File: src/rtl/sha_word_window_if.sv
// sha_word_window_if: push handshake bundle (valid/ready plus one word per lane).
interface sha_word_window_if #(
    parameter int WIDTH = 32,
    parameter int LANES = 3
);
    logic                   in_valid;
    logic                   in_ready;
    logic [LANES*WIDTH-1:0] in_data;
    modport master (output in_valid, output in_data, input in_ready);
    modport slave (input in_valid, input in_data, output in_ready);
endinterface

File: src/rtl/sha_word_window.sv
// sha_word_window: per-lane shifting word window with registered tap read.
// Optional per-word even parity with SHA_WIN_PARITY_EN.
module sha_word_window #(
    parameter int WIDTH = 32,
    parameter int LANES = 3,
    parameter int DEPTH = 16
) (
    input  logic                       CLK,
    input  logic                       RST,
    input  logic                       clear,
    input  logic                       freeze,
    sha_word_window_if.slave           bus,
    input  logic [$clog2(DEPTH)-1:0]   rd_idx,
    output logic [LANES*WIDTH-1:0]     rd_data,
    output logic [$clog2(DEPTH+1)-1:0] fill_cnt,
    output logic                       full
`ifdef SHA_WIN_PARITY_EN
    ,
    output logic [LANES-1:0]           parity_err
`endif
);
    localparam int CW = $clog2(DEPTH + 1);
    typedef enum logic [1:0] {EMPTY, FILL, FULL} state_t;
    state_t state_q, state_d;
    logic [CW-1:0] cnt_q, cnt_d;
    logic full_d, push, rd_ok;
    logic [WIDTH-1:0] taps [LANES][DEPTH];
    logic [WIDTH-1:0] tap_d [LANES][DEPTH];
    logic [LANES*WIDTH-1:0] rd_d;
    assign bus.in_ready = !freeze && !clear;
    assign push = bus.in_valid && bus.in_ready;
    assign fill_cnt = cnt_q;
    assign cnt_d = clear ? '0 : (push && state_q != FULL) ? cnt_q + CW'(1) : cnt_q;
    // Reads see the post-update window so a push and its readback share one edge.
    assign rd_ok = CW'(rd_idx) < cnt_d;

    always_ff @(posedge CLK) begin
        if (RST) begin
            state_q <= EMPTY;
            cnt_q   <= '0;
            full    <= 1'b0;
        end else begin
            state_q <= state_d;
            cnt_q   <= cnt_d;
            full    <= full_d;
        end
    end

    always_comb begin
        state_d = state_q;
        if (clear)
            state_d = EMPTY;
        else if (push)
            state_d = (state_q == FULL || cnt_q == CW'(DEPTH - 1)) ? FULL : FILL;
    end

    always_comb begin
        full_d = state_d == FULL;
    end

    for (genvar k = 0; k < LANES; k++) begin : g_lane
        for (genvar d = 0; d < DEPTH; d++) begin : g_tap
            if (d == 0) begin : g_head
                assign tap_d[k][d] = clear ? '0 : push ? bus.in_data[k*WIDTH +: WIDTH] : taps[k][d];
            end else begin : g_body
                assign tap_d[k][d] = clear ? '0 : push ? taps[k][d-1] : taps[k][d];
            end
        end
        assign rd_d[k*WIDTH +: WIDTH] = rd_ok ? tap_d[k][rd_idx] : '0;
    end

    always_ff @(posedge CLK) begin
        if (RST) begin
            taps    <= '{default: '0};
            rd_data <= '0;
        end else begin
            taps    <= tap_d;
            rd_data <= rd_d;
        end
    end

`ifdef SHA_WIN_PARITY_EN
    logic par [LANES][DEPTH];
    logic par_d [LANES][DEPTH];
    logic [LANES-1:0] perr_d;
    for (genvar k = 0; k < LANES; k++) begin : g_plane
        for (genvar d = 0; d < DEPTH; d++) begin : g_ptap
            if (d == 0) begin : g_head
                assign par_d[k][d] = clear ? 1'b0 : push ? ^bus.in_data[k*WIDTH +: WIDTH] : par[k][d];
            end else begin : g_body
                assign par_d[k][d] = clear ? 1'b0 : push ? par[k][d-1] : par[k][d];
            end
        end
        assign perr_d[k] = rd_ok && ((^tap_d[k][rd_idx]) != par_d[k][rd_idx]);
    end

    always_ff @(posedge CLK) begin
        if (RST) begin
            par        <= '{default: 1'b0};
            parity_err <= '0;
        end else begin
            par        <= par_d;
            parity_err <= perr_d;
        end
    end
`endif
endmodule
File: src/flat_wrapper.sv
// flat-port wrapper written by rule: the top's interface ports become plain ports
module sha_word_window_flat 
#(
    parameter int WIDTH = 32,
    parameter int LANES = 3,
    parameter int DEPTH = 16
)
  (CLK, RST, clear, freeze, rd_idx, rd_data, fill_cnt, full, bus_in_valid, bus_in_data, bus_in_ready);
  sha_word_window_if #(.WIDTH(WIDTH), .LANES(LANES)) bus_i ();
  input  logic CLK;
  input  logic RST;
  input  logic clear;
  input  logic freeze;
  input  logic [$clog2(DEPTH)-1:0] rd_idx;
  output logic [LANES*WIDTH-1:0] rd_data;
  output logic [$clog2(DEPTH+1)-1:0] fill_cnt;
  output logic full;
  input wire logic [$bits(bus_i.in_valid)-1:0] bus_in_valid;
  input wire logic [$bits(bus_i.in_data)-1:0] bus_in_data;
  output wire logic [$bits(bus_i.in_ready)-1:0] bus_in_ready;
  assign bus_i.in_valid = bus_in_valid;
  assign bus_i.in_data = bus_in_data;
  assign bus_in_ready = bus_i.in_ready;
  sha_word_window #(.WIDTH(WIDTH), .LANES(LANES), .DEPTH(DEPTH)) u_core (.CLK(CLK), .RST(RST), .clear(clear), .freeze(freeze), .bus(bus_i), .rd_idx(rd_idx), .rd_data(rd_data), .fill_cnt(fill_cnt), .full(full));
endmodule
File: config.mk
export PLATFORM = ihp-sg13g2
export DESIGN_NAME = sha_word_window_flat
export DESIGN_NICKNAME = d
export VERILOG_FILES = /design/src/rtl/sha_word_window_if.sv /design/src/rtl/sha_word_window.sv /design/src/flat_wrapper.sv
export SDC_FILE = /design/constraint.sdc
export NUM_CORES = 2
export LEC_CHECK = 0
export ABC_CLOCK_PERIOD_IN_PS = 1500
export BUFFER_PORTS_ARGS = -buffer_cell sg13g2_buf_4
export CAP_MARGIN = 20
export CORE_MARGIN = 22
export CORE_UTILIZATION = 50
export DETAILED_ROUTE_END_ITERATION = 8
export PLACE_DENSITY_LB_ADDON = 0.12
export SYNTH_ARGS = -nofsm -noshare
export SYNTH_HDL_FRONTEND = slang
export SYNTH_SLANG_ARGS = --single-unit
File: constraint.sdc
create_clock -name CLK -period 1.5 [get_ports CLK]
set_input_delay 0.15 -clock CLK [delete_from_list [all_inputs] [get_ports CLK]]
set_output_delay 0.15 -clock CLK [all_outputs]
set_load 0.05 [all_outputs]
# ---- Yosys cells after proc, flatten, opt, wreduce, memory -nomap -nowiden
# Cells that the tools add are included.
dict set report totals {
  ff_bits 1640
  output_inout_bits 103
  input_bits 105
  elab_cells 178
}
dict set report op_classes {
  n_bitwise 2
  add_sub_neg 1
  muxes 110
  reduce_logical 7
  order_cmp 2
  n_eq_ne 4
}
# cell count
set ops {}
lappend ops {{$mux W32} 102}
lappend ops {{$bmux W32 S4} 3}
lappend ops {{$mux W5} 2}
lappend ops {{$mux W2} 3}
lappend ops {{$add A5 B1 Y5 const B} 1}
lappend ops {{$eq A5 B4 Y1 const B} 1}
lappend ops {{$ge A5 B5 Y1 const B} 1}
lappend ops {{$lt A4 B5 Y1} 1}
lappend ops {{$not A4 Y5} 1}
lappend ops {{$eq A2 B2 Y1 const B} 2}
lappend ops {{$logic_and A1 B1 Y1} 3}
lappend ops {{$logic_not A1 Y1} 2}
lappend ops {{$ne A2 B2 Y1 const B} 1}
lappend ops {{$reduce_or A2 Y1} 1}
lappend ops {{$logic_or A1 B1 Y1} 1}
lappend ops {{$not A1 Y1} 1}

# ---- Logic depth before layout (Yosys ltp)
dict set report logic_depth {
  word_depth 9
  depth_mapped 12
  mapped_depth_nobuf 7
}

# ---- Worst setup path after synthesis
# OpenSTA, ideal clock, no wires.
dict set report synth_timing {
  path_type {register to register}
  start {reg u_core.cnt_q[0] (netlist: u_core.fill_cnt[0])}
  end {reg u_core.rd_data[93]}
  setup_time_ps 117
  path_stages_with_launch 12
  t_arrival_ps 1436
  required_time_ps 1383
  path_slack_ps -53
  path_cell_list {dfrbpq_1 > buf_4 > nand3_1 > nor4_2 > and2_1 > a21oi_1 > nor2b_1 > a21o_1 > buf_8 > buf_16 > buf_16 > and2_1}
}
dict set report synth_between {
  elab_chain_len 6
}
# item line_no
set synth_rtl {}
lappend synth_rtl {{start: declaration} sha_word_window.sv:25} ;# logic [CW-1:0] cnt_q, cnt_d;
lappend synth_rtl {{start signal: assignment} sha_word_window.sv:44} ;# cnt_q <= cnt_d;
lappend synth_rtl {{$add A5 B1 Y5} sha_word_window.sv:33} ;# assign cnt_d = clear ? '0 : (push && state_q != FULL) ? cnt_q + CW'(1) : cnt_q;
lappend synth_rtl {{$mux W5 (*) (2 in series)} sha_word_window.sv:33}
lappend synth_rtl {{$lt A4 B5 Y1 (*)} sha_word_window.sv:35} ;# assign rd_ok = CW'(rd_idx) < cnt_d;
lappend synth_rtl {{$not A1 Y1 (no line) (*)} --}
lappend synth_rtl {{$reduce_or A2 Y1 (no line) (*)} --}
lappend synth_rtl {{end signal: assignment} sha_word_window.sv:78} ;# rd_data <= rd_d;
lappend synth_rtl {{end: declaration} sha_word_window.sv:14} ;# output logic [LANES*WIDTH-1:0] rd_data,
# Every way passes the cells marked *; elsewhere a longest branch is shown, timed or not.
# A chain may end at the register's enable or synchronous reset.

# ---- Final worst setup path
dict set report layout_timing {
  start {reg u_core.cnt_q[0] (netlist: u_core.fill_cnt[0])}
  end {reg u_core.rd_data[11]}
}
# The elaborated chain is that of the path after synthesis.

==> results by group <==
Detailed routing
  – Remaining antenna violation count: 0
  – Number of vias per cell: 5.54
  – Total Wirelength: 306000 um
  – Vias: 61300
  – DRC violations left: 0
  – First-pass detailed-route iteration total: 5
  – Avg WL per Cell: 27.6 um
  – Starting DRT DRC Count: 2805

Worst setup path
  – Worst Path Required: between 1.5 and 2 ns
  – Setup crit end kind: flip-flop
  – Crit-path max FO: 8
  – Crit Path Category: flip-flop to flip-flop
  – CP startpoint kind: flip-flop
  – Crit path DAT: 1.86 ns

Synthesis
  – YS warnings: 1
  – Mean Syn Cell Area: 20.9 um^2
  – Sequential fraction of the synthesis area: 53.3%
  – Synth unique cells: 31
  – Flops & latches, synth: roughly 1600
  – Mapped Area: around 150000 um^2
  – Cells after Synth: 7232

STA
  – Max_slew headroom: 85.1%
  – Max-fanout violation count: 2
  – Setup violations, final: 17
  – Worst Max-Slew Pin Slew: about 0.37 ns
  – Max Clk Rate: 0.653 GHz
  – Setup WS post-layout: -0.0313 ns
  – Final hold vios: 0
  – Post-Route Hold Slack: between 0.1 and 0.15 ns
  – RSZ-0062 raised after global routing: yes
  – Final Slew Violations: 0
  – Period utilization: 102%
  – Clock period minus worst slack: 1.53 ns
  – Total negative slack: -0.284 ns
  – Final Skew: between 0.015 and 0.02 ns

Floorplan
  – Row count: between 100 and 150
  – I/O pin cnt: 208
  – Initial Utilization: between 50% and 60%
  – Die Ht: about 590 um
  – TAP cells: 0
  – Core area: roughly 300000 um^2
  – Die area: between 300000 and 400000 um^2
  – Die extent in x: just under 600 um

Run status
  – Failing checks: max-fanout violations, negative setup slack
  – Status: complete, but fails checks

Cells and area
  – Post-layout instance area: roughly 200000 um^2
  – Share of layout cells above drive strength 1: between 10% and 20%
  – Area growth syn-to-layout: 31.0%
  – Nets: 11100
  – Fin cells: roughly 11000
  – Fillers: 14200

CTS
  – Clock latency on the worst-skew pair: 0.45 ns
  – Root Buffer: buf_16
  – H-Tree Depth: 5
  – CTS tree: built
  – Longest Clk Path Bufs: 4
  – Num CTS Buffers: between 200 and 300
  – Worst-path clk slew: 0.03 ns
  – Clock Sink Count: between 1500 and 2000

Global route
  – First-pass GRT wire length: 467000 um
  – Total GRT Usage: 11.0%
  – Pin count of the biggest net entering global routing: 17
  – Remaining global-route overflow: 0
  – Vias in the first global route: 65500
  – Antenna violations before repair: 0

Power and ir drop
  – Cell area power density: approximately 530 nW/um^2
  – Leak: 7.95 uW
  – Total Power: 104000 uW
  – Max IR drop VDD: around 31 mV

Run
  – Total of max-cap violations: 0

Placement
  – HPWL Detailed: 235000 um
  – Final Wtd Congestion: between 0.5 and 0.6
  – Cells after DPL: 10700
  – DP Area: approximately 180000 um^2
  – IO buf count: around 210

Worst hold path
  – HP Class: primary input to flip-flop
report_power, final:
group / internal, uW / switching, uW
clock network: 25900 / 13300
registers: 59300 / 27.1
logic: 3020 / 2820
total: 88200 / 16100
cells in the final DEF, fill, tap and decap left out, types with 4 or more instances in the layout:
master            n
mux2_1         1834
tiehi          1640
dfrbpq_1       1636
buf_1          1587
and2_1         1500
nand2_1         325
buf_8           324
a21oi_1         322
buf_16          319
buf_4           302
a22oi_1         240
buf_2           232
o21ai_1         167
dlygate4sd3_1    97
a221oi_1         87
nor2_1           85
nor2b_1          62
mux4_1           61
nand4_1          58
nor4_1           40
or2_1            34
and4_1           30
nand2b_1         19
nand3_1          16
nor3_1            8
a21oi_2           4
dfrbpq_2          4
cell type report:
cell class	count	area, um^2	area share, %
timing repair buffer	2594	29600	15.0
multi-input combinational	4910	63600	32.2
tie	1640	11900	6.02
clock buffer	267	12100	6.13
sequential	1640	80300	40.7
inverter	4	23.6	0.0119
antenna	3	16.3	0.00826
logic make-up (layout without fill, tap and decap cells):
family                 after synthesis  count (layout)  synth area share, %
AND/OR/NAND/NOR                   2186            2186                 12.9
multiplexers                      1895            1895                 23.6
flip-flops                        1640            1640                 53.3
AO/OA/AOI/OAI                      823             823                 5.55
buffers and inverters              681            2865                 4.61
XOR/XNOR                             6               6               0.0577
other                                1            1643              0.00481
worst max-delay path, cell delays in order, from the launching register on:
cell,delay (ns)
dfrbpq_2,0.19
nand3_1,0.10
nor4_2,0.22
xnor2_1,0.15
o21ai_1,0.13
a21o_1,0.17
buf_8,0.13
buf_16,0.10
buf_16,0.07
and4_1,0.13
cells in the mapped netlist:
cell type  number  area, um^2
xnor2_1         3        43.5
a21oi_1       326        2960
and2_1       1502       13600
nor2b_1        63         572
dfrbpq_1     1640       80300
nor4_1         42         457
xor2_1          3        43.5
nor3_2          1        16.3
a21o_1          3        38.1
nor3_1          9        81.6
nand2_1       325        2360
nor4_2          1        21.8
and4_1         30         435
buf_8          20         472
buf_4         105        1520
nand4_1        58         631
buf_2         366        3320
mux2_1       1834       33300
inv_1           3        16.3
mux4_1         61        2320
or2_1          34         308
a22oi_1       240        2600
tiehi           1        7.26
a221oi_1       87        1260
inv_2           1        7.26
nand2b_1       20         181
buf_16          7         318
buf_1         179        1300
nor2_1         85         617
o21ai_1       167        1520
nand3_1        16         145
registers in the layout (all words and copies together), names as in the netlist:
register         flops
u_core.taps       1536
u_core.state_q       2
u_core.rd_data      96
u_core.full          1
u_core.fill_cnt      5
through the flow:
stage	setup WS, ns	utilization (%)
2_1_floorplan	0.0424	-
6_report	-0.0313	65.6
5_1_grt	-0.124	65.6
3_3_place_gp	-0.375	60.9
3_5_place_dp	-0.490	61.0
4_1_cts	0.00919	65.5
what timing repair did:
item | in CTS | in global routing
setup buffers | 1 | 8
setup endpoints to repair | 40 | 78
hold buffers | 97 | 0
hold endpoints to repair | 102 | 0
pin swaps | 2 | 7
gates resized for setup | 3 | 19
worst paths after layout:
check / start / end / slack [ns] / cells after the start
min reg2reg: u_core.taps[1239]$_SDFF_PP0_ / u_core.taps[1207]$_SDFF_PP0_ / 0.30 / 2
max reg2reg: u_core.fill_cnt[0]$_SDFF_PP0_ / u_core.rd_data[11]$_SDFF_PP0_ / -0.03 / 9
max: u_core.fill_cnt[0]$_SDFF_PP0_ / u_core.rd_data[11]$_SDFF_PP0_ / -0.03 / 9
min: clear / u_core.state_q[0]$_SDFF_PP0_ / 0.15 / 5
layer usage:
metal | vias to the layer above | wire length [um] | GRT usage, %
Metal1 | 32600 | - | -
Metal2 | 27700 | 167000 | 27.3
Metal3 | 967 | 131000 | 17.4
Metal4 | 9 | 7470 | 0.294
Metal5 | - | 185 | 0.0382
Note: power is estimated with default switching activity, not from simulation.
